## config.mk

```make
export PLATFORM = ihp-sg13g2
export DESIGN_NAME = rtc_arb
export DESIGN_NICKNAME = d
export VERILOG_FILES = /design/src/rtl/rtc_arb.sv
export SDC_FILE = /design/constraint.sdc
export NUM_CORES = 1
export LEC_CHECK = 0
export BUFFER_PORTS_ARGS = -buffer_cell sg13g2_buf_4
export CAP_MARGIN = 20
export CORE_ASPECT_RATIO = 1.25
export CORE_UTILIZATION = 54
export CTS_CLUSTER_DIAMETER = 40
export DETAILED_ROUTE_END_ITERATION = 8
export HOLD_SLACK_MARGIN = 0.08
export PLACE_DENSITY = 0.93
export SETUP_SLACK_MARGIN = 0.1
export SLEW_MARGIN = 20
export SYNTH_ARGS = -nofsm -noshare
export SYNTH_HDL_FRONTEND = slang
export SYNTH_SLANG_ARGS = --single-unit
```

## constraint.sdc

```tcl
create_clock -name clk -period 1.6 [get_ports clk]
set_clock_uncertainty 0.05 [all_clocks]
set_input_delay 0.24 -clock clk [delete_from_list [all_inputs] [get_ports clk]]
set_output_delay 0.24 -clock clk [all_outputs]
set_load 0.02 [all_outputs]
```

## src/rtl/rtc_arb.sv

```systemverilog
// rtc_arb: arbitrates the byte-strobe RTC controller port between the CPU and
// an internal engine that snapshots sec/min/hour on each tick.
// Optional feature macro: RTC_ARB_UIP_CHECK_EN (read reg 0x0A first and retry
// while the update-in-progress bit is set; abort with snap_err after RETRY_MAX).
module rtc_arb #(
    parameter int RETRY_MAX = 3
) (
    input  logic        clk,
    input  logic        rst_n,
    // CPU side
    input  logic [6:1]  cpu_addrbus,
    input  logic [15:0] cpu_datain,
    output logic [15:0] cpu_dataout,
    input  logic        cpu_rdh_n,
    input  logic        cpu_rdl_n,
    input  logic        cpu_wrh_n,
    input  logic        cpu_wrl_n,
    output logic        cpu_dtack_n,
    // RTC controller side
    output logic [6:1]  rtc_addrbus,
    output logic [15:0] rtc_datain,
    input  logic [15:0] rtc_dataout,
    output logic        rtc_rdh_n,
    output logic        rtc_rdl_n,
    output logic        rtc_wrh_n,
    output logic        rtc_wrl_n,
    input  logic        rtc_dtack_n,
    // snapshot
    input  logic        tick,
    output logic [7:0]  snap_sec,
    output logic [7:0]  snap_min,
    output logic [7:0]  snap_hour,
    output logic        snap_valid,
    output logic        snap_err,
    output logic [7:0]  miss_cnt
);

    typedef enum logic [2:0] {IDLE, CPU, SN_ACC, SN_REL, SN_DONE} state_t;

`ifdef RTC_ARB_UIP_CHECK_EN
    localparam logic [1:0] LAST_IDX = 2'd3;  // UIP, sec, min, hour
    localparam int         RW       = $clog2(RETRY_MAX + 1);
    logic [RW-1:0] retry_cnt;
    logic          uip_flag;
`else
    localparam logic [1:0] LAST_IDX = 2'd2;  // sec, min, hour
`endif

    state_t     state, state_nx;
    logic       pending;
    logic [1:0] idx;
    logic [7:0] sh_sec, sh_min, sh_hour;
    logic [6:1] eng_addr;
    logic       cpu_act, ds_idle, snap_req;
    logic       seq_start, cap, adv, done, abort, retry_inc;

    assign cpu_act  = ~(cpu_rdh_n & cpu_rdl_n & cpu_wrh_n & cpu_wrl_n);
    assign snap_req = pending | tick;

    // Map the access index to the RTC register word address.
    always_comb begin
        eng_addr = 6'd0;
`ifdef RTC_ARB_UIP_CHECK_EN
        case (idx)
            2'd0:    eng_addr = 6'd5;
            2'd1:    eng_addr = 6'd0;
            2'd2:    eng_addr = 6'd1;
            default: eng_addr = 6'd2;
        endcase
`else
        eng_addr = {4'd0, idx};
`endif
    end

    // Port mux: CPU passes straight through when granted, else engine drives.
    always_comb begin
        rtc_rdh_n   = 1'b1;
        rtc_rdl_n   = 1'b1;
        rtc_wrh_n   = 1'b1;
        rtc_wrl_n   = 1'b1;
        rtc_addrbus = 6'd0;
        rtc_datain  = 16'd0;
        cpu_dtack_n = 1'b1;
        cpu_dataout = 16'd0;
        if (state == CPU) begin
            rtc_rdh_n   = cpu_rdh_n;
            rtc_rdl_n   = cpu_rdl_n;
            rtc_wrh_n   = cpu_wrh_n;
            rtc_wrl_n   = cpu_wrl_n;
            rtc_addrbus = cpu_addrbus;
            rtc_datain  = cpu_datain;
            cpu_dtack_n = rtc_dtack_n;
            cpu_dataout = rtc_dataout;
        end else if (state == SN_ACC) begin
            rtc_rdh_n   = 1'b0;
            rtc_addrbus = eng_addr;
        end
    end

    assign ds_idle = rtc_rdh_n & rtc_rdl_n & rtc_wrh_n & rtc_wrl_n & rtc_dtack_n;

    // State register.
    always_ff @(posedge clk) begin
        if (!rst_n) state <= IDLE;
        else        state <= state_nx;
    end

    // Next state and engine control strobes.
    always_comb begin
        state_nx  = state;
        seq_start = 1'b0;
        cap       = 1'b0;
        adv       = 1'b0;
        done      = 1'b0;
        abort     = 1'b0;
        retry_inc = 1'b0;
        case (state)
            IDLE: if (ds_idle) begin
                if (cpu_act) begin
                    state_nx = CPU;
                end else if (snap_req) begin
                    state_nx  = SN_ACC;
                    seq_start = 1'b1;
                end
            end
            CPU: if (!cpu_act && rtc_dtack_n) state_nx = IDLE;
            SN_ACC: if (!rtc_dtack_n) begin
                cap      = 1'b1;
                state_nx = SN_REL;
            end
            SN_REL: if (rtc_dtack_n) begin
`ifdef RTC_ARB_UIP_CHECK_EN
                if (idx == 2'd0 && uip_flag) begin
                    if (int'(retry_cnt) >= RETRY_MAX - 1) begin
                        abort    = 1'b1;
                        state_nx = IDLE;
                    end else begin
                        retry_inc = 1'b1;
                        state_nx  = SN_ACC;
                    end
                end else
`endif
                if (idx == LAST_IDX) begin
                    state_nx = SN_DONE;
                end else begin
                    adv      = 1'b1;
                    state_nx = SN_ACC;
                end
            end
            SN_DONE: begin
                done     = 1'b1;
                state_nx = IDLE;
            end
            default: state_nx = IDLE;
        endcase
    end

    // Request tracking, shadow capture and snapshot publication.
    always_ff @(posedge clk) begin
        if (!rst_n) begin
            pending    <= 1'b0;
            miss_cnt   <= 8'd0;
            idx        <= 2'd0;
            sh_sec     <= 8'd0;
            sh_min     <= 8'd0;
            sh_hour    <= 8'd0;
            snap_sec   <= 8'd0;
            snap_min   <= 8'd0;
            snap_hour  <= 8'd0;
            snap_valid <= 1'b0;
        end else begin
            if (tick) begin
                if (pending || state == SN_ACC || state == SN_REL) begin
                    if (miss_cnt != 8'hFF) miss_cnt <= miss_cnt + 8'd1;
                end else begin
                    pending <= 1'b1;
                end
            end
            if (done || abort) pending <= 1'b0;

            if (seq_start)  idx <= 2'd0;
            else if (adv)   idx <= idx + 2'd1;

            if (cap) begin
                case (eng_addr)
                    6'd0:    sh_sec  <= rtc_dataout[15:8];
                    6'd1:    sh_min  <= rtc_dataout[15:8];
                    6'd2:    sh_hour <= rtc_dataout[15:8];
                    default: ;
                endcase
            end

            snap_valid <= done;
            if (done) begin
                snap_sec  <= sh_sec;
                snap_min  <= sh_min;
                snap_hour <= sh_hour;
            end
        end
    end

`ifdef RTC_ARB_UIP_CHECK_EN
    // UIP sample, consecutive-retry counter and abort pulse.
    always_ff @(posedge clk) begin
        if (!rst_n) begin
            retry_cnt <= '0;
            uip_flag  <= 1'b0;
            snap_err  <= 1'b0;
        end else begin
            if (seq_start)      retry_cnt <= '0;
            else if (retry_inc) retry_cnt <= retry_cnt + 1'b1;
            if (cap && idx == 2'd0) uip_flag <= rtc_dataout[15];
            snap_err <= abort;
        end
    end
`else
    assign snap_err = 1'b0;
`endif

endmodule

```

## ihp-sg13g2_excerpts/config.mk

```make
# From ihp-sg13g2/config.mk (excerpt)
# A value set with ?= is a default, which the design's own settings replace.
export DONT_USE_CELLS += \
sg13g2_lgcp_1 \
sg13g2_sighold \
sg13g2_slgcp_1 \
sg13g2_dfrbp_2
export IO_PLACER_V ?= Metal2
export IO_PLACER_H ?= Metal3
export MIN_ROUTING_LAYER    ?= Metal2
export MAX_ROUTING_LAYER    ?= Metal5
```

## ihp-sg13g2_excerpts/tech.lef

```lef
# From ihp-sg13g2/lef/sg13g2_tech.lef (excerpt)
LAYER Metal1
  TYPE ROUTING ;
  DIRECTION HORIZONTAL ;
  PITCH 0.42 ;
  WIDTH 0.16 ;
END Metal1
LAYER Metal2
  TYPE ROUTING ;
  DIRECTION VERTICAL ;
  PITCH 0.48 ;
  WIDTH 0.20 ;
END Metal2
LAYER Metal3
  TYPE ROUTING ;
  DIRECTION HORIZONTAL ;
  PITCH 0.42 ;
  WIDTH 0.20 ;
END Metal3
LAYER Metal4
  TYPE ROUTING ;
  DIRECTION VERTICAL ;
  PITCH 0.48 ;
  WIDTH 0.20 ;
END Metal4
LAYER Metal5
  TYPE ROUTING ;
  DIRECTION HORIZONTAL ;
  PITCH 0.42 ;
  WIDTH 0.20 ;
END Metal5
# From ihp-sg13g2/lef/sg13g2_stdcell.lef (excerpt)
SITE CoreSite
  CLASS CORE ;
  SIZE 0.48 BY 3.78 ;
END CoreSite
```

## ihp-sg13g2_excerpts/setRC.tcl

```tcl
# From ihp-sg13g2/setRC.tcl (excerpt)
# Resistance in kohm and capacitance in pF, per um of wire. Final timing uses extracted values instead.
set_layer_rc -layer Metal2 -resistance 2.53519E-03 -capacitance 1.69121E-04
set_layer_rc -layer Metal3 -resistance 1.54329E-03 -capacitance 1.82832E-04
set_layer_rc -layer Metal4 -resistance 6.31424E-04 -capacitance 1.66454E-04
set_layer_rc -layer Metal5 -resistance 6.84051E-04 -capacitance 8.57431E-05
set_wire_rc -signal -resistance 2.07259E-03 -capacitance 1.73072E-04
set_wire_rc -clock -resistance 2.48603E-03 -capacitance 1.44812E-04
```

## ihp-sg13g2_excerpts/cells.lib

```liberty
/* Excerpt of the cell library that the flow read, with its values unchanged. Cells: for some kinds
   of gate, the type with the most instances after synthesis of run 1. It also covers part of the
   worst setup path after layout of run 1. Some of that path's arcs have their delay table, with
   only the index points near the path's slews and loads. Everything else is left out. */
/* ihp-sg13g2/lib/sg13g2_stdcell_typ_1p20V_25C.lib */
library (sg13g2_stdcell_typ_1p20V_25C) {
  delay_model : table_lookup;
  capacitive_load_unit (1,pf);
  leakage_power_unit : "1pW";
  time_unit : "1ns";
  voltage_unit : "1V";
  nom_temperature : 25;
  nom_voltage : 1.2;
  operating_conditions (sg13g2_stdcell_typ_1p20V_25C) {
    process : 1;
    temperature : 25;
    voltage : 1.2;
  }
  lu_table_template (TIMING_DELAY_7x7ds1) {
    variable_1 : input_net_transition;
    variable_2 : total_output_net_capacitance;
  }
  cell (sg13g2_a22oi_1) {
    area : 10.8486;
    cell_leakage_power : 138.865;
    pin (Y) {
      direction : "output";
      function : "!((A1*A2)+(B1*B2))";
    }
    pin (A1) {
      direction : "input";
      capacitance : 0.00310361;
      rise_capacitance : 0.00308057;
      fall_capacitance : 0.00312665;
    }
    pin (A2) {
      direction : "input";
      capacitance : 0.00309569;
      rise_capacitance : 0.00314706;
      fall_capacitance : 0.00304433;
    }
    pin (B1) {
      direction : "input";
      capacitance : 0.00303787;
      rise_capacitance : 0.00317505;
      fall_capacitance : 0.0029007;
    }
    pin (B2) {
      direction : "input";
      capacitance : 0.00301539;
      rise_capacitance : 0.00307879;
      fall_capacitance : 0.002952;
    }
  }
  cell (sg13g2_and2_1) {
    area : 9.072;
    cell_leakage_power : 137.61;
    pin (X) {
      direction : "output";
      function : "(A*B)";
      timing () {
        related_pin : "A";
        timing_sense : positive_unate;
        timing_type : combinational;
        cell_rise (TIMING_DELAY_7x7ds1) {
          index_1 ("0.0186, 0.0966");
          index_2 ("0.001, 0.0234, 0.039");
          values ( \
            "0.0662975, 0.135082, 0.178785", \
            "0.0984872, 0.168245, 0.211872" \
          );
        }
      }
    }
    pin (A) {
      direction : "input";
      capacitance : 0.00254256;
      rise_capacitance : 0.00254437;
      fall_capacitance : 0.00254074;
    }
    pin (B) {
      direction : "input";
      capacitance : 0.00253612;
      rise_capacitance : 0.0025895;
      fall_capacitance : 0.00248274;
    }
  }
  cell (sg13g2_buf_8) {
    area : 23.5872;
    pin (X) {
      direction : "output";
      function : "A";
      timing () {
        related_pin : "A";
        timing_sense : positive_unate;
        timing_type : combinational;
        cell_rise (TIMING_DELAY_7x7ds1) {
          index_1 ("0.0186, 0.0966, 0.174, 0.3294");
          index_2 ("0.001, 0.1872, 0.312");
          values ( \
            "0.0558704, 0.128711, 0.172578", \
            "0.0936785, 0.167695, 0.211413", \
            "0.118276, 0.194256, 0.23788", \
            "0.153844, 0.234287, 0.277558" \
          );
        }
      }
    }
    pin (A) {
      direction : "input";
      capacitance : 0.00856578;
      rise_capacitance : 0.00870885;
      fall_capacitance : 0.00842272;
    }
  }
  cell (sg13g2_dfrbpq_1) {
    area : 48.9888;
    cell_leakage_power : 510.516;
    pin (Q) {
      direction : "output";
      function : "IQ";
    }
    pin (CLK) {
      direction : "input";
      capacitance : 0.00276968;
      rise_capacitance : 0.00296935;
      fall_capacitance : 0.00253673;
    }
    pin (D) {
      direction : "input";
      capacitance : 0.00141962;
      rise_capacitance : 0.00140953;
      fall_capacitance : 0.00142972;
    }
    pin (RESET_B) {
      direction : "input";
      capacitance : 0.00508666;
      rise_capacitance : 0.00509659;
      fall_capacitance : 0.00507838;
    }
    ff (IQ,IQN) {
      clear : "RESET_B'";
      clocked_on : "CLK";
      next_state : "D";
    }
  }
  cell (sg13g2_dfrbpq_2) {
    area : 50.8032;
    pin (Q) {
      direction : "output";
      function : "IQ";
      timing () {
        related_pin : "CLK";
        timing_sense : non_unate;
        timing_type : rising_edge;
        cell_fall (TIMING_DELAY_7x7ds1) {
          index_1 ("0.0186, 0.0966");
          index_2 ("0.001, 0.0468, 0.078");
          values ( \
            "0.166796, 0.229169, 0.264228", \
            "0.204373, 0.266674, 0.301771" \
          );
        }
      }
    }
    pin (CLK) {
      direction : "input";
      capacitance : 0.00277906;
      rise_capacitance : 0.00297907;
      fall_capacitance : 0.00254571;
    }
    pin (D) {
      direction : "input";
      capacitance : 0.00142328;
      rise_capacitance : 0.00141333;
      fall_capacitance : 0.00143324;
    }
    pin (RESET_B) {
      direction : "input";
      capacitance : 0.00513072;
      rise_capacitance : 0.00514108;
      fall_capacitance : 0.00512209;
    }
    ff (IQ,IQN) {
      clear : "RESET_B'";
      clocked_on : "CLK";
      next_state : "D";
    }
  }
  cell (sg13g2_inv_1) {
    area : 5.4432;
    cell_leakage_power : 63.0032;
    pin (Y) {
      direction : "output";
      function : "!(A)";
    }
    pin (A) {
      direction : "input";
      capacitance : 0.00286745;
      rise_capacitance : 0.0029192;
      fall_capacitance : 0.00281571;
    }
  }
  cell (sg13g2_nand2b_2) {
    area : 14.5152;
    pin (Y) {
      direction : "output";
      function : "!(!A_N*B)";
      timing () {
        related_pin : "A_N";
        timing_sense : positive_unate;
        timing_type : combinational;
        cell_fall (TIMING_DELAY_7x7ds1) {
          index_1 ("0.0186, 0.0966, 0.174");
          index_2 ("0.001, 0.0468, 0.078");
          values ( \
            "0.0842136, 0.188233, 0.254974", \
            "0.122387, 0.226631, 0.293458", \
            "0.148539, 0.254066, 0.320917" \
          );
        }
      }
    }
    pin (A_N) {
      direction : "input";
      capacitance : 0.00219968;
      rise_capacitance : 0.00223209;
      fall_capacitance : 0.00216728;
    }
    pin (B) {
      direction : "input";
      capacitance : 0.00561566;
      rise_capacitance : 0.00570838;
      fall_capacitance : 0.00552294;
    }
  }
  cell (sg13g2_nand3_1) {
    area : 9.072;
    cell_leakage_power : 87.1848;
    pin (Y) {
      direction : "output";
      function : "!(A*B*C)";
    }
    pin (A) {
      direction : "input";
      capacitance : 0.00287977;
      rise_capacitance : 0.00291574;
      fall_capacitance : 0.0028438;
    }
    pin (B) {
      direction : "input";
      capacitance : 0.00300949;
      rise_capacitance : 0.00311491;
      fall_capacitance : 0.00290407;
    }
    pin (C) {
      direction : "input";
      capacitance : 0.00297917;
      rise_capacitance : 0.00310025;
      fall_capacitance : 0.00285809;
    }
  }
  cell (sg13g2_nor2_2) {
    area : 10.8864;
    pin (Y) {
      direction : "output";
      function : "!(A+B)";
      timing () {
        related_pin : "B";
        timing_sense : negative_unate;
        timing_type : combinational;
        cell_rise (TIMING_DELAY_7x7ds1) {
          index_1 ("0.0186, 0.0966, 0.174");
          index_2 ("0.001, 0.0234, 0.039");
          values ( \
            "0.0310609, 0.0993172, 0.144975", \
            "0.0515849, 0.133242, 0.179925", \
            "0.062146, 0.161613, 0.212425" \
          );
        }
      }
    }
    pin (A) {
      direction : "input";
      capacitance : 0.00580332;
      rise_capacitance : 0.0057576;
      fall_capacitance : 0.00584904;
    }
    pin (B) {
      direction : "input";
      capacitance : 0.00560432;
      rise_capacitance : 0.00575112;
      fall_capacitance : 0.00545751;
    }
  }
}
```

* Word-level counts from Yosys, hierarchy flattened
Index checks and enable logic that the tools add are counted.
** Storage, ports and cells
- Register bits after elaboration :: 63
- Bits in latches :: 0
- RAM bits :: 0
- Memory bits (read-only) :: 0
- Input port bits :: 46
- Word-level logic and storage cells :: 76
- Memories :: 0
** Operators by class
- Add/sub/neg operators :: 2
- $mul :: 0
- Divide/modulo/power cells :: 0
- Magnitude comparators :: 0
- Equality and inequality tests :: 12
- Shift-type cells :: 0
- Muxes and demuxes :: 28
- Bitwise gates (word level) :: 10
- Reductions and logical operators :: 13
** Operators with widths (number)
- two-way mux 16 bit :: 2
- two-way mux 3 bit :: 7
- two-way mux 1 bit :: 16
- case mux 3 bit (4 select lines) :: 1
- adder 8 x 1 -> 8 bit (second input constant) :: 1
- inequality test 8 bit (second input constant) :: 1
- AND reduction 2 bit :: 4
- bitwise AND 1 bit :: 7
- == test 3 x 2 -> 1 bit (second input constant) :: 2
- zero test 6 bit :: 1
- two-way mux 6 bit :: 1
- inequality test 2 bit (second input constant) :: 3
- AND reduction 5 bit :: 1
- OR reduction 2 bit :: 2
- == test 3 x 1 -> 1 bit (second input constant) :: 1
- == test 3 bit (second input constant) :: 1
- zero test 3 bit :: 1
- inequality test 3 bit (second input constant) :: 1
- AND reduction 3 bit :: 1
- adder 2 x 1 -> 2 bit (second input constant) :: 1
- == test 2 x 1 -> 1 bit (second input constant) :: 1
- == test 2 bit (second input constant) :: 1
- logical OR 1 bit :: 2
- two-way mux 2 bit :: 1
- other kinds (4) :: 5

* Depth between registers and ports, before layout
Gate-level depths: netlist of run 1.
- Depth in word-level cells :: 10
- Mapped depth :: 7

* Worst setup path before layout of run 1
Ideal clock, no wire load.
- Kind :: reg-to-output
- Start :: register state[1]
- End :: output rtc_datain[2]
- Arrival time :: 0.841 ns
- Setup slack :: 0.469 ns
- Cell stages (with the launch flop) :: 6
- Path buffers :: 2
- Path through :: dfrbpq_1 buf_2 nand2b_1 nor2_1 buf_1 and2_1
** On the way
- Longest elaborated chain between the ends :: 2
** RTL lines
- start, declared :: RTL line 49 : state_t state, state_nx;
- start signal, assigned :: RTL line 105 : else state <= state_nx;
- == test 3 x 1 -> 1 bit :: RTL line 85 : if (state == CPU) begin
- two-way mux 16 bit :: RTL line 85
- end, declared :: RTL line 21 : output logic [15:0] rtc_datain,
Every way passes these cells.

* Worst setup path after layout of run 1
- Start :: register state[1]
- End :: output rtc_datain[14]
The elaborated chain is that of the path after synthesis.

* Use of the excerpt's cells after synthesis of run 1
** Cells by type
- dfrbpq_1 :: number 63, total area 3086.3 um^2
- and2_1 :: number 49, total area 444.5 um^2
- inv_1 :: number 29, total area 157.9 um^2
- a22oi_1 :: number 27, total area 292.9 um^2
- nand3_1 :: number 22, total area 199.6 um^2
- buf_8 :: number 1, total area 23.6 um^2
- nand2b_2 :: number 1, total area 14.5 um^2
- types not in the excerpt (25) :: number 126, total area 1261.0 um^2
- total :: number 318, total area 5480.3 um^2

* Worst setup path after layout of run 1, arc by arc
Extracted parasitics: loads include the wires, and delays are computed at the effective capacitance, not at the whole load.
** Launch
- Kind :: reg-to-output
- Launch clock arrival :: 0.3337 ns
** Arc by arc
- dfrbpq_2 :: arc CLK->Q, edges rise->fall, input wire delay 0.0000 ns, slew at the input 0.0332 ns, load 0.0206 pF, arc delay 0.2004 ns
- nand2b_2 :: arc A_N->Y, edges fall->fall, input wire delay 0.0002 ns, slew at the input 0.0442 ns, load 0.0159 pF, arc delay 0.1304 ns
- nor2_2 :: arc B->Y, edges fall->rise, input wire delay 0.0003 ns, slew at the input 0.0645 ns, load 0.0373 pF, arc delay 0.1600 ns
- buf_8 :: arc A->X, edges rise->rise, input wire delay 0.0007 ns, slew at the input 0.1682 ns, load 0.0589 pF, arc delay 0.1393 ns
- buf_8 :: arc A->X, edges rise->rise, input wire delay 0.0016 ns, slew at the input 0.0467 ns, load 0.0199 pF, arc delay 0.0769 ns
- and2_1 :: arc A->X, edges rise->rise, input wire delay 0.0002 ns, slew at the input 0.0244 ns, load 0.0170 pF, arc delay 0.1177 ns
- buf_8 :: arc A->X, edges rise->rise, input wire delay 0.0004 ns, slew at the input 0.0793 ns, load 0.0274 pF, arc delay 0.0955 ns
** At the end point
- Arrival time :: 1.2582 ns
- Data required time :: 1.3100 ns
- Setup slack :: 0.0518 ns

==> results.md, run 1 <==
* Area contributors post-synth: dfrbpq_1 56%, and2_1 8.1%, a22oi_1 5.3%, mux2_1 3.6%, nand3_1 3.6%
* Final Max Tran Viols at 0
* # rows at 29
* IO Pins at 123
* Worst reg2reg setup slack at 0.19 ns
* WL per Instance at 33.1 um
* Worst Path Max Fanout at 6
* Setup violators final at 0
* TritonCTS buffer count at 17
* Simple logic cell fraction of the synthesized area at 20.9%
* Multi-input gate area at 2020 um2
* FF-to-FF path depth at 7
* Final routed DRC violation total at 0
* GP Congestion at 0.531
* Logic pwr share at 15.0%
* # diodes at 0
* Min Tclk post-route at 1.55 ns
* RSZ-0062 raised after global routing: yes
* Sequential Area at 3090 um2
* Synth Area per Inst at 17.2 um2
* Via count at 3415
* Mapped Area at 5480 um2
* Relative slew margins at 84.2%
* Final period util at 96.8%
* Clock latency on the worst-skew pair at 0.33 ns
* Design Area, Final at 8850 um2
* P&R area growth vs syn at 61.5%
* Max-fanout violation count at 1
* Global-route wire length before repair at 22.1 mm
* Port bufs at 121
* R2R Path End: snap_sec[6]
* Total of max-cap violations at 0
* Sw frac at 18.7%
* Hold EP: sh_min[6]
* Worst Setup Path Type: register to primary output
* Hold slack at 0.103 ns
* P per Cell Area at 451 nW/um2
* Slew @ Worst Pin at 0.397 ns
* Synth warn at 1
* Placed insts at 507
* Initial antenna violation count at 0
* Leak pwr at 172 nW
* Die Ht at 148 um
* Clock power frac at 30.6%
* Die width at 125 um
* Final ANT Viol Nets at 0
* Synth Register Bits at 63
* Tot GR Track Use at 11.1%
* Setup crit end kind: primary output
* Fmax at 646 MHz
* Largest family of logic cells by synthesized area: simple AND/OR/NAND/NOR gates
* Largest net degree at the start of global routing at 17
* Core footprint at 9840 um2
* Status: finished, violations left
* Hold path startpoint: rtc_dataout[14]
* Final wirelength at 17.9 mm
* Vias per inst at 6.32
* Crit path DAT at 1.26 ns
* Top-area cell type share of the netlist area at 56.3%
* Failing checks: max-fanout violations
* Htree depth at 4
* Sink Count at 63
* Placed instance area at 7690 um2
* Filler Cell Count at 257
* Nets at 587
* Startpoint Class: register
* Synth top cells by count: 63 x dfrbpq_1, 49 x and2_1, 29 x inv_1
* Die ar. at 18500 um2
* Area share of xor/xnor cells in the synthesized design at 0.530%
* Clk slew on worst S/H paths at 0.03 ns
* Pint at 3.25 mW
* Compound-Gate Fraction of Synth Area at 11.3%
* Clk buf depth at 2
* Post-synth top area cell: dfrbpq_1
* Worst path required time at 1.31 ns
* Worst hold stages at 3
* Gr ovfl total at 0
* Syn Inst Count at 318
* Top-count cell post-synth: dfrbpq_1
* Tapcells at 0
* Most used flip-flop cell after synthesis: dfrbpq_1
* Initial core utilization at 55.7%
* Final Hold Viols at 0
* Non-Filler Instances at 540
* Post-Route Utilization at 90.0%
* R2R Path Start: state[1]
* Post-synthesis mux area share at 3.64%
* Initial detailed-routing violation count at 413
* DP HPWL at 10.9 mm
* Flop pwr share at 54.4%
* Post-synthesis sequential area ratio at 56.3%
* 1st-pass router iterations at 4
* Hold WC Path Type: input port to register
* Root buffer cell: buf_4
* Psw at 0.747 mW
* Max VDD drop at 11.7 mV
* Share of layout cells above drive strength 1 at 31.7%
* Synth cell types at 32
* Vias in the first global route at 3046
* CTS tree: done
==> layout by cell type (no fill, tap or decap), types with 3 or more instances in the layout <==
cell type	synthesis	layout
nand2b_1	6	5
nand3_1	22	22
nor2b_1	3	3
buf_4	3	88
buf_2	8	5
tiehi	1	63
and4_1	4	4
and2_1	49	43
dfrbpq_1	63	60
nand2_1	16	16
buf_8	1	61
o21ai_1	22	22
buf_1	11	19
nor2_1	14	12
inv_1	29	30
and2_2	0	6
mux2_1	11	11
nand4_1	4	4
dfrbpq_2	0	3
a221oi_1	3	3
dlygate4sd3_1	0	7
a22oi_1	27	27
a21oi_1	8	8
==> what timing repair did <==
action | 4_1_cts | 5_1_grt
setup buffers | 5 | 3
hold endpoints to repair | 12 | 0
hold buffers | 7 | 0
pin swaps | 1 | 29
setup endpoints to repair | 34 | 41
resized for setup | 16 | 60
==> registers in the layout, summed over array words and instances, names as in the netlist <==
signal,cells
snap_sec,8
sh_sec,8
idx,2
pending,1
state,3
snap_hour,8
miss_cnt,8
snap_valid,1
sh_min,8
snap_min,8
sh_hour,8
==> metal layers <==
layer | GRT usage (%) | vias to the layer above | wire [um]
Metal5 | 0 | - | 0
Metal4 | 0.569 | 0 | 2240
Metal3 | 13.4 | 290 | 5560
Metal2 | 33.2 | 1613 | 10100
Metal1 | - | 1512 | -
==> area by class of cell <==
class | count | area share, %
sequential | 63 | 34.9
timing repair buffer | 165 | 30.6
multi-input combinational | 200 | 22.8
tie | 64 | 5.25
clock buffer | 17 | 4.43
inverter | 30 | 1.87
clock inverter | 1 | 0.0615
==> metrics by stage <==
step	setup WS [ns]	setup TNS [ns]	total power [mW]
3_5_place_dp	0.261	0	2.58
5_1_grt	-0.00115	-0.00115	4.09
2_1_floorplan	0.469	0	2.38
4_1_cts	0.0837	0	3.80
6_report	0.0518	0	3.99
3_3_place_gp	0.270	0	2.57
==> worst max-delay path: stages (launching register included) <==
cell	delay, ns
dfrbpq_2	0.20
nand2b_2	0.13
nor2_2	0.16
buf_8	0.14
buf_8	0.08
and2_1	0.12
buf_8	0.10
==> kinds of logic after synthesis <==
kind of cell              after synthesis
AOI/OAI and AO/OA                      61
xor gates and xnor gates                2
buffers and inverters                  53
DFF                                    63
muxes                                  11
other                                   2
and+or+nand+nor                       126
==> power groups by stage <==
| stage | clock network [mW] | logic, mW | registers [mW] |
|---|---|---|---|
| 6_report | 1.22 | 0.599 | 2.17 |
| 5_1_grt | 1.29 | 0.627 | 2.17 |
| 4_1_cts | 1.20 | 0.438 | 2.17 |
| 3_5_place_dp | 0 | 0.395 | 2.19 |
| 3_3_place_gp | 0 | 0.384 | 2.19 |
| 2_1_floorplan | 0 | 0.190 | 2.19 |
==> worst max-delay path by stage <==
stage | startpoint | endpoint
6_report | state[1] | rtc_datain[14]
5_1_grt | state[1] | rtc_datain[14]
4_1_cts | state[1] | cpu_dataout[14]
3_5_place_dp | state[1] | snap_sec[6]
3_3_place_gp | rtc_dtack_n | sh_min[7]
2_1_floorplan | state[1] | rtc_datain[2]
Power figures use the tool's default switching activity.
==> run 2: changes to the inputs <==
MAX_ROUTING_LAYER = Metal4   (was unset)
==> run 2 against run 1 <==
The run still ends with max-fanout violations unresolved. Design area is 1.6% lower. Hold slack worse by 0.0022 ns. Total power is 1.7% lower. Combinational power is 6.3% lower. Clock power hardly changed. Critical path type is now register to register. Global-route usage is 4.4 points higher. Register-to-register slack worse by 0.18 ns. Wire length is 6.3% lower. Critical endpoint is now sh_min[1]. Fmax is 2.9% lower. Sequential power hardly changed.
==> results.md, run 2 (synthesized netlist as in run 1, its figures left out) <==
* WL per Instance at 31.0 um
* Fmax at 627 MHz
* Sink Count at 63
* Initial detailed-routing violation count at 413
* Tapcells at 0
* Min Tclk post-route at 1.59 ns
* # diodes at 0
* Worst Path Max Fanout at 8
* Filler Cell Count at 263
* TritonCTS buffer count at 17
* Largest net degree at the start of global routing at 17
* Clk buf depth at 2
* P&R area growth vs syn at 59.0%
* Htree depth at 4
* Max-fanout violation count at 1
* Total of max-cap violations at 0
* Initial core utilization at 55.7%
* Hold WC Path Type: input port to register
* Placed insts at 507
* Clock latency on the worst-skew pair at 0.33 ns
* Share of layout cells above drive strength 1 at 31.5%
* Core footprint at 9840 um2
* Final Hold Viols at 0
* 1st-pass router iterations at 5
* Root buffer cell: buf_4
* Die Ht at 148 um
* Via count at 3250
* Die width at 125 um
* Sequential Area at 3090 um2
* Clk slew on worst S/H paths at 0.03 ns
* CTS tree: done
* Final wirelength at 16.7 mm
* Slew @ Worst Pin at 0.391 ns
* RSZ-0062 raised after global routing: yes
* Overall power at 3.92 mW
* Non-Filler Instances at 539
* Nets at 586
* Worst path required time at 1.74 ns
* Tot GR Track Use at 15.5%
* Die ar. at 18500 um2
* Multi-input gate area at 2020 um2
* Failing checks: max-fanout violations
* Final ANT Viol Nets at 0
* GP Congestion at 0.662
* Setup violators final at 0
* Port bufs at 121
* IO Pins at 123
* # rows at 29
* Status: finished, violations left
* Vias per inst at 6.03
* Final routed DRC violation total at 0
* Commonest non-fill, non-tap cell in the layout: buf_4
* Final period util at 99.7%
* Max VDD drop at 8.68 mV
* Worst Setup Path Type: register to register
* Startpoint Class: register
* Vias in the first global route at 3069
* Global-route wire length before repair at 22.2 mm
* Post-Route Utilization at 88.5%
* Crit path DAT at 1.74 ns
* Commonest non-fill, non-tap cells in the layout: 95 x buf_4, 63 x tiehi, 60 x dfrbpq_1, 52 x buf_8, 44 x and2_1
* DP HPWL at 10.9 mm
* Initial antenna violation count at 0
* Leak pwr at 176 nW
* Gr ovfl total at 0
* Relative slew margins at 84.4%
* P per Cell Area at 450 nW/um2
* Final Max Tran Viols at 0
* Setup crit end kind: register
run 2: cell count changes in the layout (fill, tap and decap cells not counted):
cell and delta:
and2_1 +1, and2_2 -1, buf_1 -1, buf_16 -1, buf_2 +3, buf_4 +7
buf_8 -9
run 2: repair_timing:
action                                 4_1_cts  5_1_grt
pin swaps                                    1       25
setup buffers                                5        2
endpoints found under the hold margin       12        0
gates cloned                                 0        0
hold buffers                                 7        0
setup endpoints to repair                   34       41
gates resized for setup                     16       48
run 2: path summary, 6_finish.rpt:
kind | startpoint | to | slack [ns] | cells after the start
hold reg to reg | sh_min[7] | sh_min[7] | 0.25 | 2
setup reg to reg | idx[1] | sh_min[1] | 0.005 | 5
setup / recovery | idx[1] | sh_min[1] | 0.005 | 5
hold / removal | rtc_dataout[14] | sh_sec[6] | 0.10 | 3
run 2: where the power goes:
group | switching (mW) | total (mW) | internal, mW
Combinational | 0.256 | 0.561 | 0.304
Sequential | 0.0137 | 2.17 | 2.16
Clock | 0.440 | 1.19 | 0.753
Total | 0.710 | 3.92 | 3.21
run 2: worst max-delay path, stage by stage (launching register included):
cell      delay [ns]
dfrbpq_1        0.23
nor4_1          0.37
nand3_1         0.43
buf_2           0.21
nand3_1         0.08
o21ai_1         0.08
run 2: layout make-up:
type / count / share of cell area [%]
Timing Repair Buffer: 164 / 29.6
Clock buffer: 17 / 4.50
Inverter: 30 / 1.90
Clock inverter: 1 / 0.0625
Multi-Input combinational cell: 200 / 23.2
Sequential cell: 63 / 35.5
Tie cell: 64 / 5.33
run 2: through the flow:
stage / cell area [um2] / hold WS (ns) / setup TNS [ns] / setup slack (ns)
floorplan: 5930 / 0.217 / 0 / 0.469
global placement: 7690 / 0.227 / 0 / 0.270
detailed placement: 7690 / 0.232 / 0 / 0.261
CTS: 8300 / 0.0879 / 0 / 0.0837
global route: 8710 / 0.0857 / -0.344 / -0.113
finish: 8710 / 0.101 / 0 / 0.00534
run 2: metal layers:
metal / vias to the layer above / track usage, % / wire length, um
Metal1: 1512 / - / -
Metal2: 1520 / 33.3 / 9870
Metal3: 218 / 13.4 / 5260
Metal4: 0 / 0.569 / 1580
Metal5: - / - / 0
